## src/rtl/remote_update_pkg.sv

```systemverilog
// Shared encodings for the remote-update command sequencer.
package remote_update_pkg;

   typedef enum logic [1:0] {
      OP_READ        = 2'd0,
      OP_WRITE       = 2'd1,
      OP_RECONFIG    = 2'd2,
      OP_RESET_TIMER = 2'd3
   } ru_op_e;

   // Parameter 0 of the core is the read-only status register.
   localparam logic [2:0] STATUS_PARAM = 3'b000;

   typedef enum logic [2:0] {
      ST_IDLE,
      ST_ISSUE,
      ST_WAIT_HI,
      ST_WAIT_LO,
      ST_RESP,
      ST_RT_PULSE,
      ST_HALT
   } ru_state_e;

endpackage

```

## src/rtl/ru_cycle_counter.sv

```systemverilog
// Loadable saturating down-counter; done while the count sits at zero.
module ru_cycle_counter
   import remote_update_pkg::*;
#(
   parameter int unsigned WIDTH = 13
) (
   input  logic             clock,
   input  logic             reset_n,
   input  logic             load,
   input  logic [WIDTH-1:0] load_value,
   output logic [WIDTH-1:0] count,
   output logic             done
);

   always_ff @(posedge clock or negedge reset_n) begin
      if (!reset_n) begin
         count <= '0;
      end else if (load) begin
         count <= load_value;
      end else if (count != '0) begin
         count <= count - 1'b1;
      end
   end

   assign done = (count == '0);

endmodule

```

## src/rtl/remote_update_ctrl.sv

```systemverilog
// Sequences host read/write/reconfig/watchdog commands onto the
// remote-update core strobe/busy handshake and returns a one-cycle response.
module remote_update_ctrl
   import remote_update_pkg::*;
#(
   parameter int unsigned TIMEOUT_CYCLES  = 4096,
   parameter int unsigned BUSY_RISE_MAX   = 4,
   parameter int unsigned RT_PULSE_CYCLES = 32,
   parameter logic [31:0] RECONFIG_KEY    = 32'h5EC0_F16A
) (
   input  logic        clock,
   input  logic        reset_n,
   input  logic        cmd_valid,
   output logic        cmd_ready,
   input  logic [1:0]  cmd_op,
   input  logic [2:0]  cmd_param,
   input  logic        cmd_ctl,
   input  logic [31:0] cmd_wdata,
   output logic        rsp_valid,
   output logic        rsp_err,
   output logic [31:0] rsp_rdata,
   output logic        ru_read_param,
   output logic        ru_write_param,
   output logic        ru_reconfig,
   output logic        ru_reset_timer,
   output logic [2:0]  ru_param,
   output logic [31:0] ru_data_in,
   output logic        ru_ctl_nupdt,
   input  logic        ru_busy,
   input  logic [31:0] ru_data_out
);

   localparam int unsigned CNT_MAX = (TIMEOUT_CYCLES > RT_PULSE_CYCLES) ?
                                     TIMEOUT_CYCLES : RT_PULSE_CYCLES;
   localparam int unsigned CNT_W   = $clog2(CNT_MAX + 1);

   localparam logic [CNT_W-1:0] BUSY_LOAD = CNT_W'(BUSY_RISE_MAX - 1);
   localparam logic [CNT_W-1:0] RT_LOAD   = CNT_W'(RT_PULSE_CYCLES - 1);
   localparam logic [CNT_W-1:0] LO_BIAS   = CNT_W'(TIMEOUT_CYCLES - BUSY_RISE_MAX - 1);

   ru_state_e        state;
   ru_op_e           op_q;
   ru_op_e           cmd_op_e;
   logic             idle_q;
   logic             accept;
   logic             cnt_load;
   logic [CNT_W-1:0] cnt_value;
   logic [CNT_W-1:0] cnt_count;
   logic             cnt_done;

   assign cmd_op_e  = ru_op_e'(cmd_op);
   assign cmd_ready = idle_q & ~ru_busy;
   assign accept    = cmd_ready & cmd_valid;

   // During the busy-rise wait the count equals BUSY_RISE_MAX minus the cycle
   // index since accept, so reloading with count + LO_BIAS leaves the single
   // counter expiring exactly TIMEOUT_CYCLES cycles after the ISSUE cycle.
   always_comb begin
      cnt_load  = 1'b0;
      cnt_value = '0;
      case (state)
         ST_IDLE: begin
            if (accept) begin
               cnt_load  = 1'b1;
               cnt_value = (cmd_op_e == OP_RESET_TIMER) ? RT_LOAD : BUSY_LOAD;
            end
         end
         ST_WAIT_HI: begin
            if (ru_busy) begin
               cnt_load  = 1'b1;
               cnt_value = cnt_count + LO_BIAS;
            end
         end
         default: ;
      endcase
   end

   ru_cycle_counter #(
      .WIDTH(CNT_W)
   ) u_counter (
      .clock     (clock),
      .reset_n   (reset_n),
      .load      (cnt_load),
      .load_value(cnt_value),
      .count     (cnt_count),
      .done      (cnt_done)
   );

   always_ff @(posedge clock or negedge reset_n) begin
      if (!reset_n) begin
         state          <= ST_IDLE;
         op_q           <= OP_READ;
         idle_q         <= 1'b0;
         rsp_valid      <= 1'b0;
         rsp_err        <= 1'b0;
         rsp_rdata      <= '0;
         ru_read_param  <= 1'b0;
         ru_write_param <= 1'b0;
         ru_reconfig    <= 1'b0;
         ru_reset_timer <= 1'b0;
         ru_param       <= '0;
         ru_data_in     <= '0;
         ru_ctl_nupdt   <= 1'b0;
      end else begin
         idle_q         <= 1'b0;
         rsp_valid      <= 1'b0;
         ru_read_param  <= 1'b0;
         ru_write_param <= 1'b0;
         ru_reconfig    <= 1'b0;
         case (state)
            ST_IDLE: begin
               idle_q <= 1'b1;
               if (accept) begin
                  idle_q       <= 1'b0;
                  op_q         <= cmd_op_e;
                  ru_param     <= cmd_param;
                  ru_ctl_nupdt <= cmd_ctl;
                  ru_data_in   <= cmd_wdata;
                  case (cmd_op_e)
                     OP_READ: begin
                        state         <= ST_ISSUE;
                        ru_read_param <= 1'b1;
                     end
                     OP_WRITE: begin
                        if (cmd_param == STATUS_PARAM) begin
                           state     <= ST_RESP;
                           rsp_valid <= 1'b1;
                           rsp_err   <= 1'b1;
                        end else begin
                           state          <= ST_ISSUE;
                           ru_write_param <= 1'b1;
                        end
                     end
                     OP_RECONFIG: begin
                        if (cmd_wdata != RECONFIG_KEY) begin
                           state     <= ST_RESP;
                           rsp_valid <= 1'b1;
                           rsp_err   <= 1'b1;
                        end else begin
                           state       <= ST_ISSUE;
                           ru_reconfig <= 1'b1;
                        end
                     end
                     OP_RESET_TIMER: begin
                        state          <= ST_RT_PULSE;
                        ru_reset_timer <= 1'b1;
                     end
                  endcase
               end
            end
            ST_ISSUE: begin
               state <= (op_q == OP_RECONFIG) ? ST_HALT : ST_WAIT_HI;
            end
            ST_WAIT_HI: begin
               if (ru_busy) begin
                  state <= ST_WAIT_LO;
               end else if (cnt_done) begin
                  state     <= ST_RESP;
                  rsp_valid <= 1'b1;
                  rsp_err   <= 1'b1;
               end
            end
            ST_WAIT_LO: begin
               if (!ru_busy) begin
                  state     <= ST_RESP;
                  rsp_valid <= 1'b1;
                  rsp_err   <= 1'b0;
                  if (op_q == OP_READ) begin
                     rsp_rdata <= ru_data_out;
                  end
               end else if (cnt_done) begin
                  state     <= ST_RESP;
                  rsp_valid <= 1'b1;
                  rsp_err   <= 1'b1;
                  rsp_rdata <= '0;
               end
            end
            ST_RESP: begin
               state  <= ST_IDLE;
               idle_q <= 1'b1;
            end
            ST_RT_PULSE: begin
               if (cnt_done) begin
                  state          <= ST_RESP;
                  ru_reset_timer <= 1'b0;
                  rsp_valid      <= 1'b1;
                  rsp_err        <= 1'b0;
               end
            end
            ST_HALT: ;
            default: state <= ST_IDLE;
         endcase
      end
   end

endmodule

```

## config.mk

```make
export PLATFORM = ihp-sg13g2
export DESIGN_NAME = remote_update_ctrl
export DESIGN_NICKNAME = d
export VERILOG_FILES = /design/src/rtl/remote_update_pkg.sv /design/src/rtl/ru_cycle_counter.sv /design/src/rtl/remote_update_ctrl.sv
export SDC_FILE = /design/constraint.sdc
export NUM_CORES = 1
export LEC_CHECK = 0
export ABC_AREA = 1
export BUFFER_PORTS_ARGS = -buffer_cell sg13g2_buf_2
export CORE_ASPECT_RATIO = 1.2
export CORE_MARGIN = 25
export CORE_UTILIZATION = 47
export DETAILED_ROUTE_END_ITERATION = 8
export PLACE_DENSITY_LB_ADDON = 0.12
export SETUP_SLACK_MARGIN = 0.05
export SYNTH_ARGS = -nofsm -noshare
export SYNTH_HDL_FRONTEND = slang
export SYNTH_HIERARCHICAL = 1
export SYNTH_SLANG_ARGS = --single-unit
export TNS_END_PERCENT = 5
```

## constraint.sdc

```tcl
create_clock -name clock -period 1.7 [get_ports clock]
set_input_delay 0.51 -clock clock [delete_from_list [all_inputs] [get_ports clock]]
set_output_delay 0.51 -clock clock [all_outputs]
set_load 0.05 [all_outputs]
```

==> metrics.md, run 1 <==
| Metric | Value |
|---|---|
| Outcome | finished with violations |
| Failing checks | fanout limit, setup timing |
| CTS Sinks | 93 |
| Die Span X | 170 microns |
| WP data arrival | 1.95 ns |
| Netlist Area Pre-Place | 8160 sq um |
| Synthesized flop and latch total | 93 |
| Worst Tran Pin Value | 0.240 ns |
| Clk Latency, worst-skew pair | 0.30 ns |
| Inserted Clock Buffers | 17 |
| Average size of a mapped cell | 16.6 sq um |
| Fmax | 560 MHz |
| DIE HEIGHT | 194 microns |
| CTS hold repair buffers | 0 |
| Die area | 33100 sq um |
| HPWL after DPL | 15.0 mm |
| Fin crit period | 1.79 ns |
| Antenna violations before repair | 0 |
| Global-route wire length before repair | 27.9 mm |
| Final nets | 809 |
| Root Driver | buf_8 |
| Most frequent cells in the layout | 158 x buf_2, 91 x dfrbpq_1, 86 x nand2_1 |
| CTS tree | done |
| Reg-to-Reg End | rsp_rdata[13] |
| Worst IR drop on VDD | 14.7 mV |
| Worst-path fanout max | 7 |
| Share of cells above drive strength 1 | 27.5% |
| Worst hold path class | reg2reg |
| FF-to-FF Start | u_counter/count[1] |
| Seq/Total Area, Yosys | 55.8% |
| Pleak | 433 nW |
| Non-Filler Instances | 748 |
| CTS max path bufs | 2 |
| # rows | 37 |
| Vias per std cell | 5.46 |
| Crit path kind | reg2reg |
| Worst setup SP type | flip-flop |
| R2R cell count | 15 |
| RSZ-0062 raised after global routing | true |
| Worst setup path end | rsp_rdata[13] |
| Vias in the first global route | 4171 |
| DR pass1 iterations | 4 |
| DRC errors left | 0 |
| Reg2Reg Setup Slack | -0.09 ns |
| H-Tree Depth | 4 |
| Num tapcells | 0 |
| Tot Pwr | 0.0101 W |
| Max-Cap Viols | 0 |
| YS warnings | 4 |
| Max-fanout violation count | 1 |
| Synth-to-Final Area Change | 35.0% |
| Pin count of the biggest net entering global routing | 17 |
| Worst slew margin | 90.4% |
| Crit share post-route | 105% |
| Pwr/cell area | 916 nW/um^2 |
| Hold path start | ru_data_in[26] |
| Total number of vias | 4084 |
| Port Buffer Count | 148 |
| Net Count, Synth | 567 |
| Post-route worst setup slack | -0.0866 ns |
| Endpoints failing setup | 33 |
| Pins Over Slew Limit | 0 |
| Fin. Hold Viols | 0 |
| Most common cell after layout, fill and taps aside | buf_2 |
| Placed Instances | 695 |
| I/O pin count | 149 |
| Initial DRC count | 235 |
| Clock Skew | 0.00484 ns |
| N_diodes | 0 |
| DRT antenna net count | 0 |
| Worst-path clk slew | 0.03 ns |
| Mapped Cells | 493 |
| Grt ovf | 0 |
| DR WL/cell | 24.7 microns |
| Yosys cell types | 26 |
| Final Wtd Congestion | 0.564 |
| CP startpoint | u_counter/count[1] |
| Starting Density | 48.8% |
| Final wirelength | 18.5 mm |
| CP Data Required Time | 1.86 ns |
| Core box area | 16700 sq um |
| CP Capture Type | flip-flop |
| Global Route Usage Sum | 7.61% |
==> routing by layer <==
layer | up-vias | routed length (microns) | GRT usage (%)
Metal5 | - | 0 | 0
Metal4 | 0 | 420 | 0
Metal3 | 81 | 7780 | 11.4
Metal2 | 1823 | 10300 | 20.1
Metal1 | 2180 | - | -
==> power breakdown <==
group / switching (W) / internal, W / total [W]
Clock: 0.000671 / 0.00149 / 0.00216
Combinational: 0.00221 / 0.00118 / 0.00340
Sequential: 0.000326 / 0.00421 / 0.00453
==> synth_stat cells <==
master | count | share of area [%]
nor3_2 | 5 | 1.0
buf_2 | 2 | 0.22
buf_1 | 8 | 0.71
nor2b_1 | 4 | 0.44
nand3b_1 | 2 | 0.31
a21oi_2 | 1 | 0.18
nand3_1 | 43 | 4.8
nand2b_1 | 4 | 0.44
nor2b_2 | 1 | 0.16
nor4_1 | 5 | 0.67
dfrbpq_1 | 93 | 56
nand2_1 | 86 | 7.6
buf_4 | 7 | 1.2
a221oi_1 | 1 | 0.18
and2_1 | 3 | 0.33
nor2_1 | 19 | 1.7
nor3_1 | 11 | 1.2
xor2_1 | 3 | 0.53
o21ai_1 | 55 | 6.1
xnor2_1 | 1 | 0.18
nor2_2 | 3 | 0.40
inv_1 | 77 | 5.1
mux2_1 | 29 | 6.4
a21oi_1 | 21 | 2.3
nand4_1 | 5 | 0.67
buf_8 | 4 | 1.2
==> final cells by class <==
type                       instances  area [sq um]
clock buffer                      29           836
clock inverter                     3          16.3
fill                             851          5700
inverter                          77           426
multi-input combinational        302          2930
sequential                        93          4560
timing repair buffer             244          2250
==> worst min path at each step <==
stage	endpoint	slack [ns]	cells after the start
floorplan	op_q[1]	0.28	2
global placement	ru_data_in[8]	0.28	2
detailed placement	ru_data_in[12]	0.28	2
CTS	ru_data_in[12]	0.29	2
global route	ru_data_in[18]	0.30	2
finish	ru_data_in[26]	0.29	2
==> worst max-delay path, stage by stage (launching register included) <==
cell,delay (ns)
dfrbpq_2,0.19
nor2_2,0.06
nand4_1,0.19
nor3_2,0.14
nand3_1,0.12
buf_1,0.09
nor3_2,0.08
nand3b_1,0.18
inv_4,0.05
inv_2,0.03
a21oi_2,0.06
and2_2,0.13
buf_8,0.09
buf_8,0.08
nand3_1,0.10
o21ai_1,0.07
==> stage by stage <==
step / utilization, % / setup TNS [ns] / hold WS, ns / cell area (sq um) / setup slack (ns)
floorplan: - / -1.13 / 0.280 / 8270 / -0.0387
finish: 65.9 / -1.43 / 0.288 / 11000 / -0.0866
global placement: 59.3 / 0 / 0.278 / 9910 / 0.0435
CTS: 65.4 / 0 / 0.289 / 10900 / 0.0272
global route: 65.9 / -6.32 / 0.303 / 11000 / -0.218
detailed placement: 59.3 / -0.0548 / 0.280 / 9910 / -0.0373
==> sequential cells by signal (all words and copies together), names as in the netlist <==
register	cells
ru_param	3
ru_data_in	32
rsp_valid	1
rsp_err	1
ru_read_param	1
ru_reset_timer	1
ru_reconfig	1
rsp_rdata	32
state	3
u_counter/count	13
ru_write_param	1
idle_q	1
op_q	2
ru_ctl_nupdt	1
==> kinds of logic (layout without fill, tap and decap cells) <==
group | after synthesis | in the layout | synth area share, %
AO/OA/AOI/OAI | 78 | 78 | 8.80
XOR/XNOR | 4 | 4 | 0.711
buffers and inverters | 98 | 353 | 8.47
flip-flops | 93 | 93 | 55.8
multiplexers | 29 | 29 | 6.45
AND/OR/NAND/NOR | 191 | 191 | 19.8
==> repair_timing <==
action,CTS,global route
gates cloned,0,0
resized for setup,3,15
setup buffers,20,8
pin swaps,4,10
setup endpoints to repair,31,40
Note: power is estimated with default switching activity, not from simulation.
==> inputs of run 2 (changes only) <==
Clock period 1.7 ns to 1.6 ns, I/O delays scaled along.
==> metrics.md, run 2 (same netlist as run 1, synthesis figures left out) <==
| Metric | Value |
|---|---|
| Worst hold path class | reg2reg |
| Most frequent cells in the layout | 167 x buf_2, 91 x dfrbpq_1, 80 x nand2_1 |
| Clk Latency, worst-skew pair | 0.30 ns |
| Die Span X | 170 microns |
| Hold path depth | 2 |
| Setup tns final | -4.32 ns |
| Global Route Usage Sum | 7.77% |
| I/O pin count | 149 |
| Max-fanout violation count | 1 |
| Cell chain of the critical path | nor2_2 -> nand4_1 -> nor3_2 -> nand3_1 -> nor3_2 -> nand3b_1 -> buf_2 -> inv_4 -> inv_4 -> a21oi_2 -> and2_2 -> buf_8 -> buf_16 -> buf_16 -> nand3_1 -> o21ai_1 |
| CTS tree | done |
| WP data arrival | 1.91 ns |
| Global-route wire length before repair | 28.5 mm |
| Final Wtd Congestion | 0.572 |
| Grt ovf | 0 |
| Share of cells above drive strength 1 | 30.2% |
| Pins Over Slew Limit | 0 |
| Total number of vias | 4037 |
| Reg-to-Reg End | rsp_rdata[18] |
| # rows | 37 |
| Crit path kind | reg2reg |
| N_diodes | 0 |
| Crit-path slowest cell | dfrbpq_2 |
| Hold path start | ru_data_in[26] |
| Pwr/cell area | 962 nW/um^2 |
| Final wirelength | 18.9 mm |
| Outcome | finished with violations |
| Filler Cell Count | 831 |
| Worst Tran Pin Value | 0.246 ns |
| Worst-path fanout max | 8 |
| HPWL after DPL | 15.0 mm |
| Antenna violations before repair | 0 |
| Worst slew margin | 90.2% |
| Fin crit period | 1.74 ns |
| DR WL/cell | 25.4 microns |
| Pleak | 430 nW |
| Initial DRC count | 246 |
| DR pass1 iterations | 4 |
| Num tapcells | 0 |
| Vias per std cell | 5.43 |
| Inserted Clock Buffers | 17 |
| CTS Sinks | 93 |
| R2R cell count | 16 |
| RSZ-0062 raised after global routing | true |
| CTS max path bufs | 2 |
| Pin count of the biggest net entering global routing | 17 |
| Root Driver | buf_8 |
| Worst-path clk slew | 0.03 ns |
| Die area | 33100 sq um |
| Worst IR drop on VDD | 10.8 mV |
| Synth-to-Final Area Change | 37.2% |
| Clock Skew | 0.00559 ns |
| Fmax | 574 MHz |
| H-Tree Depth | 4 |
| Crit share post-route | 109% |
| FF-to-FF Start | u_counter/count[1] |
| Fin. Hold Viols | 0 |
| Worst slack, placed | -0.263 ns |
| Failing checks | fanout limit, setup timing |
| Core box area | 16700 sq um |
| Port Buffer Count | 148 |
| Reg2Reg Setup Slack | -0.14 ns |
| Multi-input gate area | 2960 sq um |
| Final nets | 805 |
| CP Data Required Time | 1.77 ns |
| Post-route worst setup slack | -0.142 ns |
| Most common cell after layout, fill and taps aside | buf_2 |
| DRT antenna net count | 0 |
| Register area | 4560 sq um |
| DIE HEIGHT | 194 microns |
| Max stage delay on crit path | 0.18 ns |
| Starting Density | 48.8% |
| Max-Cap Viols | 0 |
| Endpoints failing setup | 44 |
| DRC errors left | 0 |
| Largest regs | rsp_rdata x32, ru_data_in x32, u_counter/count x13 |
| Worst setup SP type | flip-flop |
| CP Capture Type | flip-flop |
| Worst hold endpoint | ru_data_in[26] |
| Vias in the first global route | 4166 |
==> run 2: cell types whose count changed in the layout (fill, tap and decap cells not counted), moves of 2 or more <==
| cell | previous run | this run |
|---|---|---|
| buf_1 | 84 | 70 |
| buf_16 | 16 | 21 |
| buf_2 | 158 | 167 |
| buf_4 | 4 | 1 |
| nand2_1 | 86 | 80 |
| nand2_2 | 0 | 6 |
| nor3_1 | 11 | 9 |
| nor3_2 | 5 | 7 |
==> run 2: final cells by class <==
class / count / share of cell area (%)
multi-input cells: 302 / 26.5
flip-flops and latches: 93 / 40.7
inverters: 77 / 3.86
repair buffers: 240 / 21.3
clock buffers: 29 / 7.47
clock inverters: 3 / 0.146
==> run 2: worst max-delay path by stage <==
stage	slack (ns)	cells after the start	startpoint	to
finish	-0.14	16	u_counter/count[1]	rsp_rdata[18]
global route	-0.29	16	u_counter/count[1]	rsp_rdata[16]
CTS	-0.12	16	u_counter/count[0]	rsp_rdata[15]
detailed placement	-0.26	15	u_counter/count[1]	rsp_rdata[28]
floorplan	-0.14	15	u_counter/count[0]	rsp_rdata[10]
global placement	-0.01	14	u_counter/count[1]	rsp_rdata[10]
==> run 2: critical path: cells and delay by family, from the launching register on <==
family	cells	cell delay [ns]
AOI/OAI and AO/OA	2	0.12
and+or+nand+nor	8	0.92
buffers and inverters	6	0.41
DFF	1	0.18
==> run 2: timing repair <==
| item | in CTS | in global routing |
|---|---|---|
| resized for setup | 17 | 13 |
| setup endpoints to repair | 36 | 51 |
| setup buffers | 12 | 6 |
| hold buffers | 0 | 0 |
| pin swaps | 8 | 7 |
==> run 2: metal layers <==
layer	vias up	track usage (%)	routed length [microns]
Metal1	2170	-	-
Metal2	1822	21.1	11000
Metal5	-	0	0
Metal4	0	0	173
Metal3	45	11.2	7710
==> run 2: metrics by stage <==
| stage | area, sq um | hold slack (ns) | utilization, % | cells | power (W) |
|---|---|---|---|---|---|
| 2_1_floorplan | 8270 | 0.280 | - | 493 | 0.00725 |
| 3_3_place_gp | 9960 | 0.280 | 59.6 | 693 | 0.00833 |
| 3_5_place_dp | 9980 | 0.284 | 59.7 | 695 | 0.00839 |
| 4_1_cts | 11100 | 0.292 | 66.3 | 738 | 0.0108 |
| 5_1_grt | 11200 | 0.302 | 67.0 | 744 | 0.0113 |
| 6_report | 11200 | 0.290 | 67.0 | 744 | 0.0108 |
==> run 2: where the power goes <==
group | switching, W | internal, W | total (W)
Clock | 0.000721 | 0.00159 | 0.00231
Combinational | 0.00238 | 0.00127 | 0.00365
Sequential | 0.000346 | 0.00447 | 0.00482
==> inputs of run 3 (changes only) <==
Settings changed: CORE_UTILIZATION 47 to 25.
==> metrics.md, run 3 (same netlist as run 1, synthesis figures left out) <==
| Metric | Value |
|---|---|
| Post-place instance area | 10000 sq um |
| Hold Slack | 0.290 ns |
| Worst slack, placed | -0.178 ns |
| Worst path buffer plus inverter count | 5 |
| Inserted Clock Buffers | 17 |
| Worst hold path class | reg2reg |
| Cell chain of the critical path | inv_1 -> nand4_1 -> nor3_2 -> nand3_1 -> nor3_2 -> nand3b_1 -> inv_4 -> inv_2 -> a21oi_2 -> and2_2 -> buf_8 -> buf_8 -> nand3_1 -> o21ai_1 |
| N_diodes | 0 |
| Share of cells above drive strength 1 | 29.1% |
| Starting Density | 25.8% |
| FF-to-FF Start | u_counter/count[2] |
| Crit-path slowest cell | nand3b_1 |
| Antenna violations before repair | 0 |
| R2R cell count | 14 |
| Fin crit period | 1.62 ns |
| CTS Sinks | 93 |
| Pleak | 1360 nW |
| Reg2Reg Setup Slack | -0.02 ns |
| Total number of vias | 3996 |
| DR WL/cell | 28.0 microns |
| DR pass1 iterations | 4 |
| Crit path kind | reg2reg |
| Most common cell after layout, fill and taps aside | buf_2 |
| Global Route Usage Sum | 5.15% |
| Final wirelength | 20.5 mm |
| Worst IR drop on VDD | 7.23 mV |
| Worst Tran Pin Value | 0.280 ns |
| Root Driver | buf_8 |
| Largest regs | rsp_rdata x32, ru_data_in x32, u_counter/count x13 |
| Failing checks | fanout limit, setup timing |
| H-Tree Depth | 4 |
| Clk Latency, worst-skew pair | 0.31 ns |
| Port Buffer Count | 148 |
| Initial DRC count | 184 |
| Worst hold endpoint | ru_data_in[22] |
| HPWL after DPL | 16.8 mm |
| CP Capture Type | flip-flop |
| CP Data Required Time | 1.78 ns |
| Tot Pwr | 0.0107 W |
| Hold path depth | 2 |
| Synth-to-Final Area Change | 33.7% |
| Endpoints failing setup | 7 |
| Filler Cell Count | 2101 |
| I/O pin count | 149 |
| Die area | 53300 sq um |
| Most frequent cells in the layout | 163 x buf_2, 91 x dfrbpq_1, 86 x nand2_1 |
| Worst-path clk slew | 0.03 ns |
| Crit path max-delay family | simple AND/OR/NAND/NOR gates |
| Worst setup SP type | flip-flop |
| CTS tree | done |
| Clock Skew | 0.0205 ns |
| Outcome | finished with violations |
| Worst-path fanout max | 7 |
| Non-Filler Instances | 731 |
| Final nets | 792 |
| CTS max path bufs | 2 |
| Fmax | 617 MHz |
| Final Wtd Congestion | 0.585 |
| Max-Cap Viols | 0 |
| DRC errors left | 0 |
| DIE HEIGHT | 248 microns |
| Crit share post-route | 101% |
| Die Span X | 215 microns |
| Global-route wire length before repair | 30.3 mm |
| Max stage delay on crit path | 0.18 ns |
| Vias per std cell | 5.47 |
| CTS hold repair buffers | 0 |
| DRT antenna net count | 0 |
| Max-fanout violation count | 1 |
| Hold path start | ru_data_in[22] |
| Pins Over Slew Limit | 0 |
| Post-route worst setup slack | -0.0202 ns |
| Vias in the first global route | 4357 |
| Worst slew margin | 88.8% |
| WP data arrival | 1.80 ns |
| Pin count of the biggest net entering global routing | 17 |
| Pwr/cell area | 984 nW/um^2 |
| Core box area | 31600 sq um |
| # rows | 51 |
| Placed Instances | 698 |
| Grt ovf | 0 |
| Fin. Hold Viols | 0 |
| Finished Cell Area | 10900 sq um |
| Num tapcells | 0 |
| Reg-to-Reg End | rsp_rdata[7] |
| RSZ-0062 raised after global routing | true |
==> run 3: cell types whose count changed in the layout (fill, tap and decap cells not counted), sizes merged <==
cell,change
buf,-13
==> run 3: tightest hold or removal path: stages (launching register included) <==
cell      delay, ns
dfrbpq_1       0.18
nand2_1        0.04
o21ai_1        0.04
==> run 3: stage by stage <==
| stage | setup TNS (ns) | util [%] |
|---|---|---|
| finish | -0.0649 | 34.5 |
| global route | -5.55 | 34.5 |
| CTS | -1.19 | 34.5 |
| detailed placement | -4.52 | 31.7 |
| global placement | -1.86 | 31.7 |
| floorplan | -4.33 | - |
==> run 3: metal layers <==
layer	global-route usage, %	up-vias	wire length (microns)
Metal2	12.4	1833	10700
Metal5	0	-	0
Metal1	-	2137	-
Metal4	0.122	0	282
Metal3	8.44	26	9520
==> run 3: worst max-delay path by stage <==
stage / from / to / slack, ns / depth (start not counted)
floorplan: u_counter/count[0] / rsp_rdata[10] / -0.14 / 15
global placement: u_counter/count[1] / rsp_rdata[25] / -0.09 / 14
detailed placement: u_counter/count[1] / rsp_rdata[27] / -0.18 / 14
CTS: u_counter/count[0] / rsp_rdata[7] / -0.06 / 14
global route: u_counter/count[0] / rsp_rdata[7] / -0.21 / 14
finish: u_counter/count[2] / rsp_rdata[7] / -0.02 / 14
==> run 3: area by class of cell <==
class,count,area [sq um],share of cell area (%)
sequential,93,4560,41.8
clock inverter,3,16.3,0.150
clock buffer,29,836,7.66
timing repair buffer,227,2140,19.6
multi-input combinational,302,2940,26.9
inverter,77,426,3.91
==> run 3: timing repair <==
item / CTS / global route
setup buffers: 1 / 0
setup endpoints to repair: 37 / 40
cloned: 0 / 0
gates resized for setup: 4 / 2
pin swaps: 5 / 2
==> run 3: report_power, final <==
| part | switching (W) | internal [W] |
|---|---|---|
| registers | 0.000339 | 0.00447 |
| clock network | 0.000760 | 0.00159 |
| logic | 0.00235 | 0.00124 |
| total | 0.00344 | 0.00730 |
